==> config.mk <==
export PLATFORM = asap7
export DESIGN_NAME = fifo_burst_reader_flat
export DESIGN_NICKNAME = d
export VERILOG_FILES = /design/src/rtl/fifo_burst_reader_if.sv /design/src/rtl/fifo_burst_reader.sv /design/src/flat_wrapper.sv
export SDC_FILE = /design/constraint.sdc
export NUM_CORES = 1
export LEC_CHECK = 0
export BUFFER_PORTS_ARGS = -buffer_cell BUFx2_ASAP7_75t_R
export CAP_MARGIN = 10
export CORE_MARGIN = 1.2
export CORE_UTILIZATION = 55
export CORNER = BC
export DETAILED_ROUTE_END_ITERATION = 7
export PLACE_DENSITY = 0.87
export SYNTH_ARGS = -nofsm -noshare
export SYNTH_HDL_FRONTEND = slang
export SYNTH_SLANG_ARGS = --single-unit
==> constraint.sdc <==
# times in ps, capacitances in fF
create_clock -name clk -period 508 [get_ports clk]
set_input_delay 101.6 -clock clk [delete_from_list [all_inputs] [get_ports clk]]
set_output_delay 101.6 -clock clk [all_outputs]
set_load 2 [all_outputs]
==> src/rtl/fifo_burst_reader_if.sv <==
// Handshake bundle between fifo_burst_reader, the FIFO read port and the downstream stream sink.
// master is the reader's view; slave is the view of whatever drives requests, the FIFO and the sink.
interface fifo_burst_reader_if #(
    parameter int DATA_WIDTH = 32,
    parameter int LEN_WIDTH  = 8
);
    logic                  start;
    logic [LEN_WIDTH-1:0]  burst_len;
    logic                  fifo_rd;
    logic [DATA_WIDTH-1:0] fifo_rd_data;
    logic                  fifo_empty;
    logic                  m_valid;
    logic [DATA_WIDTH-1:0] m_data;
    logic                  m_last;
    logic                  m_ready;
    logic                  busy;
    logic [LEN_WIDTH-1:0]  words_left;
    logic                  done;
    logic                  timeout;

    modport master (
        input  start, burst_len, fifo_rd_data, fifo_empty, m_ready,
        output fifo_rd, m_valid, m_data, m_last, busy, words_left, done, timeout
    );

    modport slave (
        output start, burst_len, fifo_rd_data, fifo_empty, m_ready,
        input  fifo_rd, m_valid, m_data, m_last, busy, words_left, done, timeout
    );
endinterface

==> src/rtl/fifo_burst_reader.sv <==
// Pops a burst of words from a first-word-fall-through FIFO onto a registered valid/ready stream.
// Define BURST_TIMEOUT_EN to abort a burst after TIMEOUT_CYCLES consecutive empty-FIFO cycles.
module fifo_burst_reader #(
    parameter int DATA_WIDTH     = 32,
    parameter int LEN_WIDTH      = 8,
    parameter int TIMEOUT_CYCLES = 16
) (
    input  logic                clk,
    input  logic                arst_n,
    fifo_burst_reader_if.master bus
);

    if (TIMEOUT_CYCLES < 1 || LEN_WIDTH < 1 || DATA_WIDTH < 1) begin : g_bad_params
        $error("fifo_burst_reader: parameters must be positive");
    end

    typedef enum logic [1:0] {
        IDLE,
        READ,
        DRAIN
    } state_t;

    state_t                state;
    state_t                state_next;
    logic [DATA_WIDTH-1:0] data_q;
    logic                  valid_q;
    logic                  last_q;
    logic                  done_q;
    logic                  done_next;
    logic [LEN_WIDTH-1:0]  left_q;
    logic                  pop;
    logic                  handshake;
    logic                  accept;

`ifdef BURST_TIMEOUT_EN
    localparam int CNT_W = $clog2(TIMEOUT_CYCLES + 1);

    logic [CNT_W-1:0] empty_cnt;
    logic             timed_out_q;
    logic             timeout_q;
    logic             timeout_next;
    logic             force_last;
    logic             expire;

    assign expire = (state == READ) && bus.fifo_empty && (left_q != '0) &&
                    (empty_cnt == CNT_W'(TIMEOUT_CYCLES - 1));
`endif

    assign accept    = bus.start && (bus.burst_len != '0);
    assign handshake = valid_q && bus.m_ready;

    always_ff @(posedge clk or negedge arst_n) begin
        if (!arst_n) begin
            state <= IDLE;
        end else begin
            state <= state_next;
        end
    end

    // A pop is only allowed when the output register is empty or being emptied this cycle.
    always_comb begin
        state_next = state;
        pop        = 1'b0;
        done_next  = 1'b0;
`ifdef BURST_TIMEOUT_EN
        timeout_next = 1'b0;
        force_last   = 1'b0;
`endif
        case (state)
            IDLE: begin
                if (accept) begin
                    state_next = READ;
                end
            end
            READ: begin
                pop = (left_q != '0) && !bus.fifo_empty && (!valid_q || bus.m_ready);
                if (pop && (left_q == LEN_WIDTH'(1))) begin
                    state_next = DRAIN;
                end
`ifdef BURST_TIMEOUT_EN
                else if (expire) begin
                    if (valid_q && !bus.m_ready) begin
                        force_last = 1'b1;
                        state_next = DRAIN;
                    end else begin
                        state_next   = IDLE;
                        done_next    = 1'b1;
                        timeout_next = 1'b1;
                    end
                end
`endif
            end
            DRAIN: begin
                if (handshake && last_q) begin
                    state_next = IDLE;
                    done_next  = 1'b1;
`ifdef BURST_TIMEOUT_EN
                    timeout_next = timed_out_q;
`endif
                end
            end
            default: begin
                state_next = IDLE;
            end
        endcase
    end

    always_ff @(posedge clk or negedge arst_n) begin
        if (!arst_n) begin
            data_q  <= '0;
            valid_q <= 1'b0;
            last_q  <= 1'b0;
            left_q  <= '0;
            done_q  <= 1'b0;
        end else begin
            done_q <= done_next;
            if ((state == IDLE) && accept) begin
                left_q <= bus.burst_len;
            end
            if (pop) begin
                data_q  <= bus.fifo_rd_data;
                valid_q <= 1'b1;
                last_q  <= (left_q == LEN_WIDTH'(1));
                left_q  <= left_q - LEN_WIDTH'(1);
            end else if (handshake) begin
                valid_q <= 1'b0;
            end
`ifdef BURST_TIMEOUT_EN
            if (force_last) begin
                last_q <= 1'b1;
            end
`endif
        end
    end

`ifdef BURST_TIMEOUT_EN
    // Any cycle that is not a starved READ cycle breaks the run of empty cycles.
    always_ff @(posedge clk or negedge arst_n) begin
        if (!arst_n) begin
            empty_cnt   <= '0;
            timed_out_q <= 1'b0;
            timeout_q   <= 1'b0;
        end else begin
            timeout_q <= timeout_next;
            if ((state == READ) && !pop && bus.fifo_empty && (left_q != '0)) begin
                empty_cnt <= empty_cnt + CNT_W'(1);
            end else begin
                empty_cnt <= '0;
            end
            if (state == IDLE) begin
                timed_out_q <= 1'b0;
            end else if (force_last) begin
                timed_out_q <= 1'b1;
            end
        end
    end

    assign bus.timeout = timeout_q;
`else
    assign bus.timeout = 1'b0;
`endif

    assign bus.fifo_rd    = pop;
    assign bus.m_valid    = valid_q;
    assign bus.m_data     = data_q;
    assign bus.m_last     = last_q;
    assign bus.busy       = (state != IDLE);
    assign bus.words_left = left_q;
    assign bus.done       = done_q;

endmodule
==> src/flat_wrapper.sv <==
// flat-port wrapper written by rule: the top's interface ports become plain ports
module fifo_burst_reader_flat 
#(
    parameter int DATA_WIDTH     = 32,
    parameter int LEN_WIDTH      = 8,
    parameter int TIMEOUT_CYCLES = 16
)
  (clk, arst_n, bus_start, bus_burst_len, bus_fifo_rd_data, bus_fifo_empty, bus_m_ready, bus_fifo_rd, bus_m_valid, bus_m_data, bus_m_last, bus_busy, bus_words_left, bus_done, bus_timeout);
  fifo_burst_reader_if #(.DATA_WIDTH(DATA_WIDTH), .LEN_WIDTH(LEN_WIDTH)) bus_i ();
  input  logic clk;
  input  logic arst_n;
  input wire logic [$bits(bus_i.start)-1:0] bus_start;
  input wire logic [$bits(bus_i.burst_len)-1:0] bus_burst_len;
  input wire logic [$bits(bus_i.fifo_rd_data)-1:0] bus_fifo_rd_data;
  input wire logic [$bits(bus_i.fifo_empty)-1:0] bus_fifo_empty;
  input wire logic [$bits(bus_i.m_ready)-1:0] bus_m_ready;
  output wire logic [$bits(bus_i.fifo_rd)-1:0] bus_fifo_rd;
  output wire logic [$bits(bus_i.m_valid)-1:0] bus_m_valid;
  output wire logic [$bits(bus_i.m_data)-1:0] bus_m_data;
  output wire logic [$bits(bus_i.m_last)-1:0] bus_m_last;
  output wire logic [$bits(bus_i.busy)-1:0] bus_busy;
  output wire logic [$bits(bus_i.words_left)-1:0] bus_words_left;
  output wire logic [$bits(bus_i.done)-1:0] bus_done;
  output wire logic [$bits(bus_i.timeout)-1:0] bus_timeout;
  assign bus_i.start = bus_start;
  assign bus_i.burst_len = bus_burst_len;
  assign bus_i.fifo_rd_data = bus_fifo_rd_data;
  assign bus_i.fifo_empty = bus_fifo_empty;
  assign bus_i.m_ready = bus_m_ready;
  assign bus_fifo_rd = bus_i.fifo_rd;
  assign bus_m_valid = bus_i.m_valid;
  assign bus_m_data = bus_i.m_data;
  assign bus_m_last = bus_i.m_last;
  assign bus_busy = bus_i.busy;
  assign bus_words_left = bus_i.words_left;
  assign bus_done = bus_i.done;
  assign bus_timeout = bus_i.timeout;
  fifo_burst_reader #(.DATA_WIDTH(DATA_WIDTH), .LEN_WIDTH(LEN_WIDTH), .TIMEOUT_CYCLES(TIMEOUT_CYCLES)) u_core (.clk(clk), .arst_n(arst_n), .bus(bus_i));
endmodule
==> asap7_excerpts/config.mk <==
# Some lines of asap7/config.mk
# The design's config.mk overrides what is set with ?=.
export DONT_USE_CELLS          = *x1p*_ASAP7* *xp*_ASAP7*
export DONT_USE_CELLS          += SDF* ICG*
export MIN_ROUTING_LAYER       ?= M2
export MIN_CLK_ROUTING_LAYER   ?= M4
export MAX_ROUTING_LAYER       ?= M7
==> asap7_excerpts/tech.lef <==
# Some lines of asap7/lef/asap7_tech_1x_201209.lef
LAYER M1
  TYPE ROUTING ;
  DIRECTION VERTICAL ;
  PITCH 0.036 ;
  WIDTH 0.018 ;
END M1
LAYER M2
  TYPE ROUTING ;
  DIRECTION HORIZONTAL ;
  WIDTH 0.018 ;
  PITCH 0.045 0.036 ;
END M2
LAYER M3
  TYPE ROUTING ;
  DIRECTION VERTICAL ;
  PITCH 0.036 ;
  WIDTH 0.018 ;
END M3
LAYER M4
  TYPE ROUTING ;
  DIRECTION HORIZONTAL ;
  PITCH 0.048 ;
  WIDTH 0.024 ;
END M4
LAYER M5
  TYPE ROUTING ;
  DIRECTION VERTICAL ;
  PITCH 0.048 ;
  WIDTH 0.024 ;
END M5
LAYER M6
  TYPE ROUTING ;
  DIRECTION HORIZONTAL ;
  PITCH 0.064 ;
  WIDTH 0.032 ;
END M6
LAYER M7
  TYPE ROUTING ;
  DIRECTION VERTICAL ;
  PITCH 0.064 ;
  WIDTH 0.032 ;
  TYPE ROUTING ;
  DIRECTION VERTICAL ;
END M7
# Some lines of asap7/lef/asap7sc7p5t_28_R_1x_220121a.lef
SITE asap7sc7p5t
  CLASS CORE ;
  SIZE 0.054 BY 0.270 ;
END asap7sc7p5t
==> asap7_excerpts/setRC.tcl <==
# Some lines of asap7/setRC.tcl
# Resistance in kohm and capacitance in fF, per um of wire. Final timing uses extracted values instead.
set_layer_rc -layer M2 -resistance 4.62311E-02 -capacitance 1.84542E-01
set_layer_rc -layer M3 -resistance 3.63251E-02 -capacitance 1.53955E-01
set_layer_rc -layer M4 -resistance 2.03083E-02 -capacitance 1.89434E-01
set_layer_rc -layer M5 -resistance 1.93005E-02 -capacitance 1.71593E-01
set_layer_rc -layer M6 -resistance 1.18619E-02 -capacitance 1.76146E-01
set_layer_rc -layer M7 -resistance 1.25311E-02 -capacitance 1.47030E-01
set_wire_rc -signal -resistance 3.23151E-02 -capacitance 1.73323E-01
set_wire_rc -clock -resistance 5.13971E-02 -capacitance 1.44549E-01
==> asap7_excerpts/cells.lib <==
/* An excerpt, not the whole library; the values are those that the flow read. Cells: for some kinds
   of gate, the type with the most instances after synthesis of the first run. It also covers part
   of the worst setup path after synthesis of the first run. Delay tables are given for some arcs of
   that path, cut to the rows and columns near its slews and loads. The other tables are samples,
   cut to their first index points. Units and nominal conditions, the same in each file, are given
   once. Everything else is left out. */
/* asap7/lib/NLDM/asap7sc7p5t_AO_RVT_FF_nldm_211120.lib.gz */
library (asap7sc7p5t_AO_RVT_FF_nldm_211120) {
  delay_model : table_lookup;
  capacitive_load_unit (1,ff);
  leakage_power_unit : "1pW";
  time_unit : "1ps";
  voltage_unit : "1V";
  nom_temperature : 0;
  nom_voltage : 0.77;
  operating_conditions (PVT_0P77V_0C) {
    process : 1;
    temperature : 0;
    voltage : 0.77;
  }
  cell (AO21x2_ASAP7_75t_R) {
    area : 0.10206;
    leakage_power () {
      value : 117.924;
    }
    pin (Y) {
      direction : output;
      function : "(A1 * A2) + (B)";
    }
    pin (A1) {
      direction : input;
      capacitance : 0.619635;
      rise_capacitance : 0.619635;
      fall_capacitance : 0.612907;
    }
    pin (A2) {
      direction : input;
      capacitance : 0.635558;
      rise_capacitance : 0.635482;
      fall_capacitance : 0.635558;
    }
    pin (B) {
      direction : input;
      capacitance : 0.635811;
      rise_capacitance : 0.628616;
      fall_capacitance : 0.635811;
    }
  }
}
/* asap7/lib/NLDM/asap7sc7p5t_INVBUF_RVT_FF_nldm_220122.lib.gz */
library (asap7sc7p5t_INVBUF_RVT_FF_nldm_211120) {
  lu_table_template (delay_template_7x7_x1) {
    variable_1 : input_net_transition;
    variable_2 : total_output_net_capacitance;
  }
  cell (BUFx12f_ASAP7_75t_R) {
    area : 0.26244;
    pin (Y) {
      direction : output;
      function : "A";
      timing () {
        related_pin : "A";
        timing_sense : positive_unate;
        timing_type : combinational;
        cell_rise (delay_template_7x7_x1) {
          index_1 ("5, 10");
          index_2 ("5.76, 11.52, 23.04");
          values ( \
            "11.7695, 13.6289, 16.8438", \
            "13.2901, 15.1454, 18.3575" \
          );
        }
      }
    }
    pin (A) {
      direction : input;
      capacitance : 2.60175;
      rise_capacitance : 2.60175;
      fall_capacitance : 2.59691;
    }
  }
  cell (BUFx6f_ASAP7_75t_R) {
    area : 0.1458;
    leakage_power () {
      value : 260.93;
    }
    pin (Y) {
      direction : output;
      function : "A";
      timing () {
        related_pin : "A";
        timing_sense : positive_unate;
        timing_type : combinational;
        cell_fall (delay_template_7x7_x1) {
          index_1 ("5, 10");
          index_2 ("2.88, 5.76");
          values ( \
            "11.6621, 13.293", \
            "13.3651, 14.9841" \
          );
        }
      }
    }
    pin (A) {
      direction : input;
      capacitance : 1.33316;
      rise_capacitance : 1.33316;
      fall_capacitance : 1.32962;
    }
  }
  cell (INVx1_ASAP7_75t_R) {
    area : 0.04374;
    leakage_power () {
      value : 32.6162;
    }
    pin (Y) {
      direction : output;
      function : "!A";
    }
    pin (A) {
      direction : input;
      capacitance : 0.683716;
      rise_capacitance : 0.683678;
      fall_capacitance : 0.683716;
    }
  }
  cell (INVx3_ASAP7_75t_R) {
    area : 0.0729;
    pin (Y) {
      direction : output;
      function : "!A";
      timing () {
        related_pin : "A";
        timing_sense : negative_unate;
        timing_type : combinational;
        cell_rise (delay_template_7x7_x1) {
          index_1 ("5, 10, 20");
          index_2 ("2.88, 5.76");
          values ( \
            "5.65107, 8.23892", \
            "7.24391, 9.95335", \
            "9.47072, 13.0249" \
          );
        }
      }
    }
    pin (A) {
      direction : input;
      capacitance : 1.95945;
      rise_capacitance : 1.95867;
      fall_capacitance : 1.95945;
    }
  }
}
/* asap7/lib/NLDM/asap7sc7p5t_SIMPLE_RVT_FF_nldm_211120.lib.gz */
library (asap7sc7p5t_SIMPLE_RVT_FF_nldm_250407) {
  lu_table_template (delay_template_7x7) {
    variable_1 : input_net_transition;
    variable_2 : total_output_net_capacitance;
  }
  cell (AND2x2_ASAP7_75t_R) {
    area : 0.08748;
    cell_leakage_power : 91.3895;
    leakage_power () {
      value : 91.3895;
    }
    pin (Y) {
      direction : output;
      function : "(A * B)";
    }
    pin (A) {
      direction : input;
      capacitance : 0.565527;
      rise_capacitance : 0.565527;
      fall_capacitance : 0.554236;
    }
    pin (B) {
      direction : input;
      capacitance : 0.577011;
      rise_capacitance : 0.576139;
      fall_capacitance : 0.577011;
    }
  }
  cell (NOR2x1_ASAP7_75t_R) {
    area : 0.08748;
    pin (Y) {
      direction : output;
      function : "(!A * !B)";
      timing () {
        related_pin : "B";
        timing_sense : negative_unate;
        timing_type : combinational;
        cell_fall (delay_template_7x7) {
          index_1 ("5, 10");
          index_2 ("1.44, 2.88");
          values ( \
            "7.58798, 11.061", \
            "9.07232, 12.5792" \
          );
        }
      }
    }
    pin (A) {
      direction : input;
      capacitance : 1.08944;
      rise_capacitance : 1.05275;
      fall_capacitance : 1.08944;
    }
    pin (B) {
      direction : input;
      capacitance : 1.10419;
      rise_capacitance : 1.10419;
      fall_capacitance : 1.10223;
    }
  }
  cell (OR2x2_ASAP7_75t_R) {
    area : 0.08748;
    pin (Y) {
      direction : output;
      function : "(A) + (B)";
      timing () {
        related_pin : "B";
        timing_sense : positive_unate;
        timing_type : combinational;
        cell_fall (delay_template_7x7) {
          index_1 ("5, 10, 20");
          index_2 ("1.44, 2.88");
          values ( \
            "16.225, 18.6723", \
            "17.7157, 20.1673", \
            "20.7449, 23.1828" \
          );
        }
      }
    }
    pin (A) {
      direction : input;
      capacitance : 0.574119;
      rise_capacitance : 0.561511;
      fall_capacitance : 0.574119;
    }
    pin (B) {
      direction : input;
      capacitance : 0.572042;
      rise_capacitance : 0.572042;
      fall_capacitance : 0.571471;
    }
  }
  cell (OR4x1_ASAP7_75t_R) {
    area : 0.10206;
    pin (Y) {
      direction : output;
      function : "(A) + (B) + (C) + (D)";
      timing () {
        related_pin : "D";
        timing_sense : positive_unate;
        timing_type : combinational;
        cell_fall (delay_template_7x7) {
          index_1 ("10, 20");
          index_2 ("0.72, 1.44, 2.88");
          values ( \
            "26.2724, 29.148, 33.85", \
            "27.7786, 30.6621, 35.3639" \
          );
        }
      }
    }
    pin (A) {
      direction : input;
      capacitance : 0.65693;
      rise_capacitance : 0.65693;
      fall_capacitance : 0.65538;
    }
    pin (B) {
      direction : input;
      capacitance : 0.613645;
      rise_capacitance : 0.602144;
      fall_capacitance : 0.613645;
    }
    pin (C) {
      direction : input;
      capacitance : 0.612334;
      rise_capacitance : 0.599666;
      fall_capacitance : 0.612334;
    }
    pin (D) {
      direction : input;
      capacitance : 0.630443;
      rise_capacitance : 0.61667;
      fall_capacitance : 0.630443;
    }
  }
}
/* asap7/lib/NLDM/asap7sc7p5t_SEQ_RVT_FF_nldm_220123.lib */
library (asap7sc7p5t_SEQ_RVT_FF_nldm_220123) {
  power_lut_template (passive_power_template_7x1) {
    variable_1 : input_transition_time;
  }
  cell (DFFASRHQNx1_ASAP7_75t_R) {
    area : 0.37908;
    leakage_power () {
      value : 190.671;
    }
    pin (QN) {
      direction : output;
      function : "IQN";
    }
    pin (CLK) {
      direction : input;
      capacitance : 0.503152;
      rise_capacitance : 0.503152;
      fall_capacitance : 0.502958;
      internal_power () {
        when : "(!D * !RESETN * !SETN * !QN)";
        rise_power (passive_power_template_7x1) {
          index_1 ("5, 10, 20");
          values ( \
            "0.3345, 0.32966, 0.324972" \
          );
        }
      }
    }
    pin (D) {
      direction : input;
      capacitance : 0.623429;
      rise_capacitance : 0.623429;
      fall_capacitance : 0.620511;
    }
    pin (RESETN) {
      direction : input;
      capacitance : 0.802909;
      rise_capacitance : 0.802909;
      fall_capacitance : 0.800303;
    }
    pin (SETN) {
      direction : input;
      capacitance : 1.16446;
      rise_capacitance : 1.16211;
      fall_capacitance : 1.16446;
    }
    ff (IQN,IQNN) {
      clear : "!SETN";
      clocked_on : "CLK";
      next_state : "!D";
      preset : "!RESETN";
    }
  }
}
After elaboration in Yosys (flattened, before gate mapping)
Index checks and enable logic that the tools add are counted.
W data, S select, Z words.
{"block": "totals", "reg_bits": 45, "out_inout_bits": 46, "word_cells": 41}
{"block": "classes", "addsub": 1, "n_eq_ne": 6, "muxes": 11, "reduce_logical": 17}
{"cell": "$mux W8", "n": 2}
{"cell": "$reduce_bool A8 Y1", "n": 2}
{"cell": "$eq A8 B1 Y1 const B", "n": 1}
{"cell": "$sub A8 B1 Y8 const B", "n": 1}
{"cell": "$logic_and A1 B1 Y1", "n": 7}
{"cell": "$mux W2", "n": 3}
{"cell": "$ne A2 B1 Y1 const B", "n": 3}
{"cell": "$pmux W2 S3", "n": 1}
{"cell": "$reduce_bool A2 Y1", "n": 3}
{"cell": "$mux W1", "n": 5}
{"cell": "$reduce_and A3 Y1", "n": 1}
{"cell": "$eq A2 B1 Y1 const B", "n": 1}
{"cell": "$eq A2 B2 Y1 const B", "n": 1}
{"cell": "$logic_not A1 Y1", "n": 2}
{"cell": "$logic_not A2 Y1", "n": 1}
{"cell": "$logic_or A1 B1 Y1", "n": 1}

Logic depth before layout (Yosys ltp)
Gate-level depths: netlist of the first run.
{"block": "logic_depth", "word_depth": 6, "mapped_depth": 10, "ltp_nobuf": 6}

Worst setup path before layout of the first run
Ideal clock, no wire load.
{"block": "synth_path", "path_kind": "input to output", "startpoint": "input bus_m_ready", "endpoint": "output bus_fifo_rd", "arrival_time_ps": 209.9, "t_required_ps": 406.4, "slack_ps": 196.5, "cell_stages": 7, "n_path_buf": 3, "path_cell_list": "NOR2x1 -> OR4x1 -> OR2x2 -> BUFx6f -> INVx3 -> BUFx12f -> BUFx12f"}
{"block": "synth_via", "elab_chain_cells": 3}
{"item": "start, declared", "line": "flat_wrapper.sv:16", "rtl": "input wire logic [$bits(bus_i.m_ready)-1:0] bus_m_ready;"}
{"item": "$logic_or A1 B1 Y1", "line": "fifo_burst_reader.sv:76", "rtl": "pop = (left_q != '0) && !bus.fifo_empty && (!valid_q || bus.m_ready);"}
{"item": "$logic_and A1 B1 Y1", "line": "fifo_burst_reader.sv:76"}
{"item": "$mux W1", "line": "fifo_burst_reader.sv:69", "rtl": "case (state)"}
{"item": "end, declared", "line": "flat_wrapper.sv:17", "rtl": "output wire logic [$bits(bus_i.fifo_rd)-1:0] bus_fifo_rd;"}
No other way between the ends.

Final worst setup path of the first run
{"block": "layout_path", "startpoint": "register u_core.left_q[0] (netlist: u_core.bus.words_left[0])", "endpoint": "output bus_fifo_rd"}
{"block": "layout_via", "elab_chain_cells": 4}
{"item": "start, declared", "line": "fifo_burst_reader.sv:30", "rtl": "logic [LEN_WIDTH-1:0] left_q;"}
{"item": "start signal, assigned", "line": "fifo_burst_reader.sv:118", "rtl": "left_q <= bus.burst_len;"}
{"item": "start signal, assigned", "line": "fifo_burst_reader.sv:124", "rtl": "left_q <= left_q - LEN_WIDTH'(1);"}
{"item": "$reduce_bool A8 Y1", "line": "fifo_burst_reader.sv:76"}
{"item": "$logic_and A1 B1 Y1 (2 in a row)", "line": "fifo_burst_reader.sv:76"}
{"item": "$mux W1", "line": "fifo_burst_reader.sv:69"}
No other way between the ends.

The excerpt's cells in the synthesized netlist of the first run
{"lib_cell": "INVx1", "n": 51, "area_um2": 2.231}
{"lib_cell": "DFFASRHQNx1", "n": 45, "area_um2": 17.059}
{"lib_cell": "AND2x2", "n": 34, "area_um2": 2.974}
{"lib_cell": "AO21x2", "n": 23, "area_um2": 2.347}
{"lib_cell": "BUFx6f", "n": 4, "area_um2": 0.583}
{"lib_cell": "OR4x1", "n": 3, "area_um2": 0.306}
{"lib_cell": "OR2x2", "n": 3, "area_um2": 0.262}
{"lib_cell": "BUFx12f", "n": 2, "area_um2": 0.525}
{"lib_cell": "NOR2x1", "n": 2, "area_um2": 0.175}
{"lib_cell": "INVx3", "n": 1, "area_um2": 0.073}
{"lib_cell": "other types (17)", "n": 56, "area_um2": 5.365}
{"lib_cell": "total", "n": 224, "area_um2": 31.901}

Worst setup path after synthesis of the first run, arc by arc
Ideal clock, no wire load.
{"block": "synth_launch", "path_kind": "input to output", "input_arrival_ps": 101.6}
{"lib_cell": "NOR2x1", "arc": "B->Y", "edge_in_out": "rise->fall", "in_slew_ps": 0.0, "fanout": 3, "load_fF": 2.31, "cell_delay_ps": 8.2}
{"lib_cell": "OR4x1", "arc": "D->Y", "edge_in_out": "fall->fall", "in_slew_ps": 19.0, "fanout": 3, "load_fF": 1.87, "cell_delay_ps": 31.9}
{"lib_cell": "OR2x2", "arc": "B->Y", "edge_in_out": "fall->fall", "in_slew_ps": 16.1, "fanout": 1, "load_fF": 1.33, "cell_delay_ps": 19.4}
{"lib_cell": "BUFx6f", "arc": "A->Y", "edge_in_out": "fall->fall", "in_slew_ps": 7.8, "fanout": 7, "load_fF": 5.59, "cell_delay_ps": 14.2}
{"lib_cell": "INVx3", "arc": "A->Y", "edge_in_out": "fall->rise", "in_slew_ps": 8.2, "fanout": 2, "load_fF": 3.30, "cell_delay_ps": 7.0}
{"lib_cell": "BUFx12f", "arc": "A->Y", "edge_in_out": "rise->rise", "in_slew_ps": 8.9, "fanout": 10, "load_fF": 9.29, "cell_delay_ps": 14.1}
{"lib_cell": "BUFx12f", "arc": "A->Y", "edge_in_out": "rise->rise", "in_slew_ps": 9.1, "fanout": 10, "load_fF": 7.42, "cell_delay_ps": 13.6}
{"block": "synth_path_end", "arrival_time_ps": 209.9, "t_required_ps": 406.4, "slack_ps": 196.5}

==> metrics, run 1 <==
status complete, no violations; Hold Buf Count CTS 0; WL M4 88 um; ranking of synthesized cells by area DFFASRHQNx1 53%, AND2x2 9.3%, AO21x2 7.4%; NetSw 246 uW; wl on M2 229 um; post-route setup TNS 0 ps; CP Class reg -> out; CP endpoint kind primary output; internal power 410 uW; Yosys top cell by area DFFASRHQNx1; grt ovf 0; Slowest-stage cell, CP DFFASRHQNx1; # diodes 0; Fin. Hold Viols 0; Max Cap Viol 0; CP arrival 243 ps; commonest non-fill, non-tap cells in the layout 94 x BUFx2, 51 x INVx1, 45 x DFFASRHQNx1, 45 x TIEHIx1, 34 x AND2x2; Hold Crit Class reg -> reg; P_leak 18.8 nW; Worst setup startpoint u_core.bus.words_left[0]; PostCTS Resize Cnt 0; design area 41.2 um2; Power Density 15900 nW/um2; Slew Viols, Final 0; Max FO, Critical Path 34; Mapped Area 31.9 um2; CP Cell Sequence AND4x2 -> AND2x2 -> OR2x2 -> INVx3 -> BUFx2; DR pass1 iterations 3; final cell count without fillers 409; die width 10.0 um; initial core utilization 0.579; Critical Path Max Stage Delay 63 ps; Synth Warn # 1; # port buffers 89; final setup violation count 0; RSZ-0062 raised after global routing no; Initial DRC Count 55; peak supply drop 3.46 mV; Root Buffer BUFx2; gpl congestion 0.531; drt wl/cell 1.63 um; largest net degree at the start of global routing 47; post-DP HPWL 504 um; clock network fraction of total power 0.106; Worst-path clk slew 31 ps; M3 Wirelength 308 um; vias in the first global route 2305; Worst-Skew Late Latency 41 ps; Inst Count DP 401; Worst setup SP type flip-flop; most common cell after layout, fill and taps aside BUFx2; register area share after synthesis 0.535; via count 2431; Top Metal Used M5; Residual DRC 0; CTS sink cnt 45; GRT Total Usage 0.0822; via density per instance 5.94; fin crit share 0.678; Post-CTS Setup Bufs 0; Min-Delay Startpoint u_core.bus.m_last; fmax 2.90 GHz; clk buf depth 2; worst-margin pin slew 154 ps; clock skew 4.12 ps; worst reg2reg startpoint u_core.bus.words_left[0]; first-pass GRT wire length 1060 um; die area 100 um2; share of the synthesized area in the top cell type 0.535; I/O pin total 91; H-tree levels 2; CORE AREA 55.1 um2; Avg Cell Area, Syn 0.142 um2; CTS Buf Count 5; Rel. slew slack 0.518; num rows 27; drt total wl 667 um; Syn Inst Count 224; fin crit period 345 ps; Sequential Power Share 0.378; required time of the critical path 406 ps; die height 10.0 um; Area Overhead vs Synth 29.1%; Placed Area 40.5 um2; Routed Antenna Nets 0; ratio of cells with drive above 1 in the final layout 0.465; Cell variety after synth 27; Final nets 399; CTS tree built; Comb power frac 0.516; Sw Share 0.375; synthesized flop and latch total 45
worst max-delay path: cells and delay by family (launching register included):
kind                   cells  cell delay [ps]
DFF                        1               63
buffers and inverters      2               27
and+or+nand+nor            3              108
power by group through the flow:
stage	clock network (mW)	registers (mW)	logic, mW
after global placement	0	0.251	0.336
after global routing	0.0734	0.252	0.356
final	0.0696	0.249	0.339
after detailed placement	0	0.253	0.339
after CTS	0.0703	0.248	0.341
after floorplan	0	0.246	0.268
stage by stage:
step                      setup WS (ps)  hold WS (ps)  power (mW)  utilization
final                               163          47.5       0.657        0.747
after global routing                154          49.4       0.681        0.747
after CTS                           161          47.1       0.659        0.747
after detailed placement            163          47.7       0.592        0.735
after global placement              166          47.5       0.587        0.735
after floorplan                     197          52.6       0.514            -
per-layer routing:
| layer | vias to the layer above | global-route usage |
|---|---|---|
| M1 | 917 | - |
| M2 | 1272 | 0.177 |
| M3 | 193 | 0.159 |
| M4 | 49 | 0.0337 |
| M5 | 0 | 0.0346 |
| M6 | 0 | 0 |
| M7 | - | 0 |
kinds of logic (layout without fill, tap and decap cells):
group / after synthesis / in the layout / share of synthesized area
buffers and inverters: 63 / 150 / 0.119
and+or+nand+nor: 58 / 58 / 0.163
other: 2 / 46 / 0.00274
DFF: 45 / 45 / 0.535
AOI/OAI and AO/OA: 56 / 56 / 0.181
final timing paths:
| check | endpoint | slack [ps] | depth (start not counted) |
|---|---|---|---|
| worst min-delay path | u_core.bus.done | 48 | 2 |
| max in group asynchronous | u_core.bus.m_last | 392 | 1 |
| worst max-delay path | bus_fifo_rd | 163 | 5 |
| worst min register to register | u_core.bus.done | 48 | 2 |
| worst max register to register | u_core.bus.words_left[2] | 224 | 7 |
| min in group asynchronous | u_core.bus.m_data[13] | 78 | 1 |
state kept, by name, summed over array words and instances (netlist names):
register               count
u_core.bus.m_data         32
u_core.bus.words_left      8
u_core.state               2
u_core.bus.done            1
u_core.bus.m_last          1
u_core.bus.m_valid         1
cells in the mapped netlist, drive strengths merged:
master	instances
TIELO	1
AO222	2
DFFASRHQN	45
INV	52
AO221	1
AO22	1
OR3	2
TIEHI	1
NAND2	4
OAI21	1
AO32	4
AND3	5
AND2	34
AO21	43
NOR2	2
BUF	11
AND4	5
OR4	3
OA21	3
OR2	3
AOI22	1
final cells by class:
class / instances / area, um2
sequential: 45 / 17.1
fill: 328 / 13.9
multi-input combinational: 114 / 11.0
timing repair buffer: 90 / 6.58
inverter: 52 / 2.30
tie: 46 / 2.01
tap: 54 / 1.57
clock buffer: 6 / 0.539
clock inverter: 2 / 0.160
Note: power is estimated with default switching activity, not from simulation.
==> run 2, diff against run 1 <==
--- a/config.mk
+++ b/config.mk
@@ -5,13 +5,14 @@
 export SDC_FILE = /design/constraint.sdc
 export NUM_CORES = 1
 export LEC_CHECK = 0
+export ABC_AREA = 1
 export BUFFER_PORTS_ARGS = -buffer_cell BUFx2_ASAP7_75t_R
 export CAP_MARGIN = 10
 export CORE_MARGIN = 1.2
-export CORE_UTILIZATION = 55
+export CORE_UTILIZATION = 47
 export CORNER = BC
 export DETAILED_ROUTE_END_ITERATION = 7
-export PLACE_DENSITY = 0.87
+export PLACE_DENSITY = 0.78
 export SYNTH_ARGS = -nofsm -noshare
 export SYNTH_HDL_FRONTEND = slang
 export SYNTH_SLANG_ARGS = --single-unit
==> constraint.sdc (replaced) <==
# times in ps, capacitances in fF
create_clock -name clk -period 300 [get_ports clk]
set_input_delay 60 -clock clk [delete_from_list [all_inputs] [get_ports clk]]
set_output_delay 60 -clock clk [all_outputs]
set_load 2 [all_outputs]
==> run 2 against run 1 <==
Clock skew fell by 0.59 ps; synthesized cell count rose by 14%; design area rose by 9.8%; via count did not move; critical path type unchanged; critical endpoint unchanged; largest power group is now sequential cells.
==> metrics, run 2 <==
synthesized-area fraction occupied by adder cells 0 (unchanged); Cell variety after synth 24 (was 27); design area 45.2 um2 (was 41.2 um2); reg2reg end u_core.bus.m_data[26] (was u_core.bus.words_left[2]); largest family of logic cells by synthesized area simple AND/OR/NAND/NOR gates (was compound AO/OA/AOI/OAI gates); final setup margin 43.0 ps (was 163 ps); required time of the critical path 240 ps (was 406 ps); Yosys top cell by area DFFASRHQNx1 (unchanged); final setup violation count 0 (unchanged); Largest register FFs 32 (unchanged); drt wl/cell 1.47 um (was 1.63 um); commonest cells in the netlist 56 x INVx1, 47 x NAND2x1, 45 x DFFASRHQNx1, 34 x OA21x2, 25 x NOR2x1 (was 51 x INVx1, 45 x DFFASRHQNx1, 34 x AND2x2, 23 x AO21x2, 20 x AO21x1); Syn Inst Count 256 (was 224); DR pass1 iterations 2 (was 3); post-synthesis simple-gate area fraction 0.232 (was 0.163); worst path bufs/invs 2 (unchanged); Rel. slew slack 0.542 (was 0.518); die area 123 um2 (was 100 um2); Worst setup SP type flip-flop (unchanged); via count 2431 (unchanged); xor-xnor portion of the synthesized cell area 0.0226 (was 0); CTS Buf Count 5 (unchanged); Slowest-stage cell, CP DFFASRHQNx1 (unchanged); Worst-path clk slew 29 ps (was 31 ps); peak supply drop 2.28 mV (was 3.46 mV); Min-Delay Startpoint bus_m_ready (was u_core.bus.m_last); GRT Total Usage 0.0666 (was 0.0822); CTS tree built (unchanged); I/O pin total 91 (unchanged); Routed Antenna Nets 0 (unchanged); Placed Area 44.5 um2 (was 40.5 um2); RSZ-0062 raised after global routing no (unchanged); grt ovf 0 (unchanged); CP endpoint kind primary output (unchanged); first-pass GRT wire length 1070 um (was 1060 um); gpl congestion 0.518 (was 0.531); Hold Buf Count CTS 0 (unchanged); fmax 3.89 GHz; Max Cap Viol 0 (unchanged); num rows 31 (was 27); # diodes 0 (unchanged); Endpoint, Worst Hold u_core.bus.m_valid (was u_core.bus.done); vias in the first global route 2387 (was 2305); CP Class reg -> out (unchanged); ratio of cells with drive above 1 in the final layout 0.373 (was 0.465); r2r worst-path depth 7 (unchanged); Post-synth ARST share 1.00 (unchanged); Post-synth top flop DFFASRHQNx1 (unchanged); R2R setup slack 51 ps (was 224 ps); post-route setup TNS 0 ps (unchanged); PostCTS Resize Cnt 0 (unchanged); die height 11.1 um (was 10.0 um); status complete, no violations (unchanged); Residual DRC 0 (unchanged); Synth Warn # 1 (unchanged); Power Density 7000 nW/um2 (was 15900 nW/um2); Fin. Hold Viols 0 (unchanged); Avg Cell Area, Syn 0.138 um2 (was 0.142 um2); worst reg2reg startpoint u_core.bus.words_left[0] (unchanged); Area Overhead vs Synth 27.6% (was 29.1%); Worst-Skew Late Latency 40 ps (was 41 ps); most common cell after layout, fill and taps aside BUFx2 (unchanged); register area share after synthesis 0.481 (was 0.535); die width 11.1 um (was 10.0 um); Hold Crit Depth 2 (unchanged); Post-CTS Setup Bufs 0 (unchanged); CP arrival 197 ps (was 243 ps); commonest non-fill, non-tap cells in the layout 95 x BUFx2, 56 x INVx1, 47 x NAND2x1, 45 x DFFASRHQNx1, 45 x TIEHIx1 (was 94 x BUFx2, 51 x INVx1, 45 x DFFASRHQNx1, 45 x TIEHIx1, 34 x AND2x2); clock skew 3.52 ps (was 4.12 ps); share of the synthesized area in the top cell type 0.481 (was 0.535); worst-margin pin slew 147 ps (was 154 ps); Slew Viols, Final 0 (unchanged); Compound-Gate Fraction of Synth Area 0.149 (was 0.181); ranking of synthesized cells by area DFFASRHQNx1 48%, NAND2x1 12%, OA21x2 9.8% (was DFFASRHQNx1 53%, AND2x2 9.3%, AO21x2 7.4%); fin crit share 0.857; Max FO, Critical Path 5 (was 34); post-DP HPWL 520 um (was 504 um); Critical Path Max Stage Delay 64 ps (was 63 ps); fin crit period 257 ps; most frequent CP cell NAND2x2; Place WS 80.3 ps (was 163 ps); initial core utilization 0.490 (was 0.579); clk buf depth 2 (unchanged); CTS sink cnt 45 (unchanged); Mapped Area 35.4 um2 (was 31.9 um2); Fill cells 412 (was 328); P_leak 27.9 nW (was 18.8 nW); CORE AREA 72.3 um2 (was 55.1 um2); via density per instance 5.39 (was 5.94); Hold Crit Class in -> reg (was reg -> reg); Final nets 433 (was 399); largest net degree at the start of global routing 64 (was 47); CP Cell Sequence NAND2x2 -> NOR2x2 -> AOI21x1 -> NAND2x2 -> INVx3 -> BUFx2 (was AND4x2 -> AND2x2 -> OR2x2 -> INVx3 -> BUFx2); synthesized flop and latch total 45 (unchanged); Root Buffer BUFx2 (unchanged); drt total wl 661 um (was 667 um); Initial DRC Count 47 (was 55); CP top delay family flip-flops (was simple AND/OR/NAND/NOR gates); H-tree levels 2 (unchanged); # port buffers 89 (unchanged); top-count cell post-synth INVx1 (unchanged)
## run 2: cell types whose count changed after synthesis, moves of 5 or more
cell and delta:
NAND2x1 +43, AND2x2 -34, OA21x2 +31, AO21x2 -23, NOR2x1 +23, AO21x1 -18
NAND3x1 +7, OAI21x1 +7, AOI21x1 +5, INVx1 +5
## run 2: how the worst max path moves through the flow
| stage | start | to | slack [ps] | cells past startpoint |
|---|---|---|---|---|
| after CTS | u_core.bus.words_left[0] | bus_fifo_rd | 42 | 6 |
| after global routing | u_core.bus.words_left[0] | bus_fifo_rd | 34 | 6 |
| after detailed placement | u_core.bus.words_left[0] | u_core.bus.m_data[25] | 80 | 7 |
| final | u_core.bus.words_left[0] | bus_fifo_rd | 43 | 6 |
| after floorplan | u_core.bus.words_left[0] | bus_fifo_rd | 83 | 6 |
| after global placement | u_core.bus.words_left[0] | u_core.bus.m_data[21] | 86 | 7 |
## run 2: per-layer routing
metal  share of wire  global-route usage  vias to the layer above  wire (um)
M7                 0                   0                        -          0
M2              0.39               0.145                     1259        256
M3              0.43               0.121                      152        285
M5             0.068              0.0311                        0         45
M1                 -                   -                      978          -
M6                 0                   0                        0          0
M4              0.11              0.0330                       42         74
## run 2: worst reg2reg max path: stages (launching register included)
cell,delay [ps]
DFFASRHQNx1,64
NAND2x2,23
NOR2x2,18
AOI21x1,17
NAND2x2,13
BUFx6f,23
NAND2x1,60
OA21x2,19
## run 2: power by group
group	leakage [nW]	switching, mW	internal, mW	total, mW
clock	0.462	0.0711	0.0438	0.115
sequential	5.53	0.0000000000000000143	0.175	0.175
combinational	21.9	0.0161	0.0108	0.0269
total	27.9	0.0872	0.229	0.317
## run 2: final cells by class
| cell class | instances | area [um2] | area share |
|---|---|---|---|
| repair buffers | 92 | 6.81 | 0.151 |
| clock inverters | 1 | 0.0729 | 0.00161 |
| clock buffers | 7 | 0.612 | 0.0135 |
| well taps | 62 | 1.81 | 0.0400 |
| multi-input cells | 141 | 14.3 | 0.317 |
| inverters | 57 | 2.52 | 0.0558 |
| flip-flops and latches | 45 | 17.1 | 0.377 |
| tie cells | 46 | 2.01 | 0.0445 |
## run 2: metrics by stage
step / std cells / power, mW / utilization / hold WS [ps]
2_1_floorplan: 300 / 0.189 / - / 38.5
3_3_place_gp: 443 / 0.207 / 0.616 / 39.6
3_5_place_dp: 443 / 0.207 / 0.616 / 40.9
4_1_cts: 451 / 0.319 / 0.625 / 26.4
5_1_grt: 451 / 0.326 / 0.625 / 24.6
6_report: 451 / 0.317 / 0.625 / 28.1
## run 2: logic make-up after synthesis
group	Yosys count
and+or+nand+nor	86
buffers and inverters	68
AOI/OAI and AO/OA	50
DFF	45
xor gates and xnor gates	5
other	2
==> run 3, diff against run 2 <==
--- a/config.mk
+++ b/config.mk
@@ -8,11 +8,13 @@
 export ABC_AREA = 1
 export BUFFER_PORTS_ARGS = -buffer_cell BUFx2_ASAP7_75t_R
 export CAP_MARGIN = 10
+export CELL_PAD_IN_SITES_DETAIL_PLACEMENT = 1
+export CELL_PAD_IN_SITES_GLOBAL_PLACEMENT = 1
 export CORE_MARGIN = 1.2
-export CORE_UTILIZATION = 47
+export CORE_UTILIZATION = 36
 export CORNER = BC
 export DETAILED_ROUTE_END_ITERATION = 7
-export PLACE_DENSITY = 0.78
+export PLACE_DENSITY_LB_ADDON = 0.1
 export SYNTH_ARGS = -nofsm -noshare
 export SYNTH_HDL_FRONTEND = slang
 export SYNTH_SLANG_ARGS = --single-unit
==> run 3 against run 2 <==
Worst setup slack gained 0.63 ps; via count shrank 0.90%; register-to-register slack gained 17 ps; utilization shrank 15 points; routed wire length grew 7.6%; first-iteration DRC count grew 2.1%; combinational power is essentially flat; design area grew 0.48%; worst hold slack lost 0.19 ps; maximum frequency grew 0.25%; flip-flop and latch count is the same; critical endpoint unchanged; largest cell class unchanged.
==> metrics, run 3 (synthesis results as in run 2) <==
Worst-path clk slew 28 ps (was 29 ps); CORE AREA 95.5 um2 (was 72.3 um2); Rel. slew slack 0.530 (was 0.542); # diodes 0 (unchanged); RSZ-0062 raised after global routing no (unchanged); initial core utilization 0.371 (was 0.490); Hold Crit Depth 2 (unchanged); Power Density 6910 nW/um2 (was 7000 nW/um2); drt total wl 711 um (was 661 um); Final Util 0.476 (was 0.625); Max Cap Viol 0 (unchanged); Root Buffer BUFx2 (unchanged); GRT Total Usage 0.0582 (was 0.0666); fin crit period 256 ps (was 257 ps); num rows 36 (was 31); most common cell after layout, fill and taps aside BUFx2 (unchanged); PostCTS Resize Cnt 0 (unchanged); Routed Antenna Nets 0 (unchanged); Max FO, Critical Path 5 (unchanged); die width 12.3 um (was 11.1 um); ratio of cells with drive above 1 in the final layout 0.371 (was 0.373); total power 314 uW (was 317 uW); Fill cells 696 (was 412); wl on M2 277 um (was 256 um); R2R setup slack 68 ps (was 51 ps); Hold Crit Class in -> reg (unchanged); Area Overhead vs Synth 28.2% (was 27.6%); Largest register FFs 32 (unchanged); CTS sink cnt 45 (unchanged); Final nets 433 (unchanged); status complete, no violations (unchanged); final setup violation count 0 (unchanged); first-pass GRT wire length 1140 um (was 1070 um); reg2reg end u_core.bus.m_data[29] (was u_core.bus.m_data[26]); drt wl/cell 1.55 um (was 1.47 um); CTS Buf Count 5 (unchanged); fin crit share 0.855 (was 0.857); DR pass1 iterations 2 (unchanged); Slew Viols, Final 0 (unchanged); CP arrival 196 ps (was 197 ps); fmax 3.90 GHz (was 3.89 GHz); clock skew 3.95 ps (was 3.52 ps); Hold Buf Count CTS 0 (unchanged); peak supply drop 2.65 mV (was 2.28 mV); # port buffers 89 (unchanged); vias in the first global route 2455 (was 2387); M3 Wirelength 319 um (was 285 um); required time of the critical path 240 ps (about the same); Worst setup SP type flip-flop (unchanged); die area 152 um2 (was 123 um2); P_leak 27.9 nW (about the same); Fin. Hold Viols 0 (unchanged); Endpoint, Worst Hold u_core.bus.m_valid (unchanged); post-route setup TNS 0 ps (unchanged); via count 2409 (was 2431); die height 12.3 um (was 11.1 um); post-DP HPWL 542 um (was 520 um); Worst-Skew Late Latency 40 ps (about the same); CP Class reg -> out (unchanged); r2r worst-path depth 7 (unchanged); CTS tree built (unchanged); WL M4 60 um (was 74 um); via density per instance 5.24 (was 5.39); commonest non-fill, non-tap cells in the layout 95 x BUFx2, 56 x INVx1, 47 x NAND2x1, 45 x DFFASRHQNx1, 45 x TIEHIx1 (unchanged); Initial DRC Count 48 (was 47); worst-margin pin slew 151 ps (was 147 ps); I/O pin total 91 (unchanged); Post-CTS Setup Bufs 0 (unchanged); clk buf depth 2 (unchanged); grt ovf 0 (unchanged); hold slack 27.9 ps (was 28.1 ps); CP endpoint kind primary output (unchanged); worst reg2reg startpoint u_core.bus.words_left[0] (unchanged); Min-Delay Startpoint bus_m_ready (unchanged); gpl congestion 0.500 (was 0.518); largest net degree at the start of global routing 50 (was 64); H-tree levels 2 (unchanged); Residual DRC 0 (unchanged)
run 3: power by group:
part / switching [mW] / internal, mW
clock network: 0.0703 / 0.0419
logic: 0.0162 / 0.0108
registers: 0.0000000000000000144 / 0.175
run 3: layout make-up:
class	count	area, um2	area share
Timing Repair Buffer	92	6.81	0.150
Tie cell	46	2.01	0.0443
Sequential cell	45	17.1	0.375
Clock buffer	7	0.612	0.0135
Multi-Input combinational cell	141	14.3	0.315
Inverter	57	2.52	0.0555
Tap cell	72	2.10	0.0462
run 3: how the worst max path moves through the flow:
stage / from / depth (start not counted) / end
4_1_cts: u_core.bus.words_left[0] / 6 / bus_fifo_rd
6_report: u_core.bus.words_left[0] / 6 / bus_fifo_rd
2_1_floorplan: u_core.bus.words_left[0] / 6 / bus_fifo_rd
3_3_place_gp: u_core.bus.words_left[0] / 7 / u_core.bus.m_data[31]
5_1_grt: u_core.bus.words_left[0] / 6 / bus_fifo_rd
3_5_place_dp: u_core.bus.words_left[0] / 7 / u_core.bus.m_data[15]
run 3: stage by stage:
step / instance area [um2] / instances / setup WS [ps]
final: 45.4 / 460 / 43.6
after global routing: 45.4 / 460 / 32.7
after floorplan: 37.4 / 300 / 83.1
after CTS: 45.4 / 460 / 42.0
after global placement: 44.8 / 453 / 88.3
after detailed placement: 44.8 / 453 / 84.3
run 3: critical path, cell delays in order, from the launching register on:
cell         delay [ps]
DFFASRHQNx1          64
NAND2x2              22
NOR2x2               18
AOI21x1              17
NAND2x2              12
INVx3                 7
BUFx2                15
run 3: metal layers:
metal	vias to the layer above	global-route usage	share of wire
M1	977	-	-
M2	1259	0.125	0.39
M3	119	0.113	0.45
M4	54	0.0213	0.084
M5	0	0.0280	0.076
M6	0	0	0
M7	-	0	0
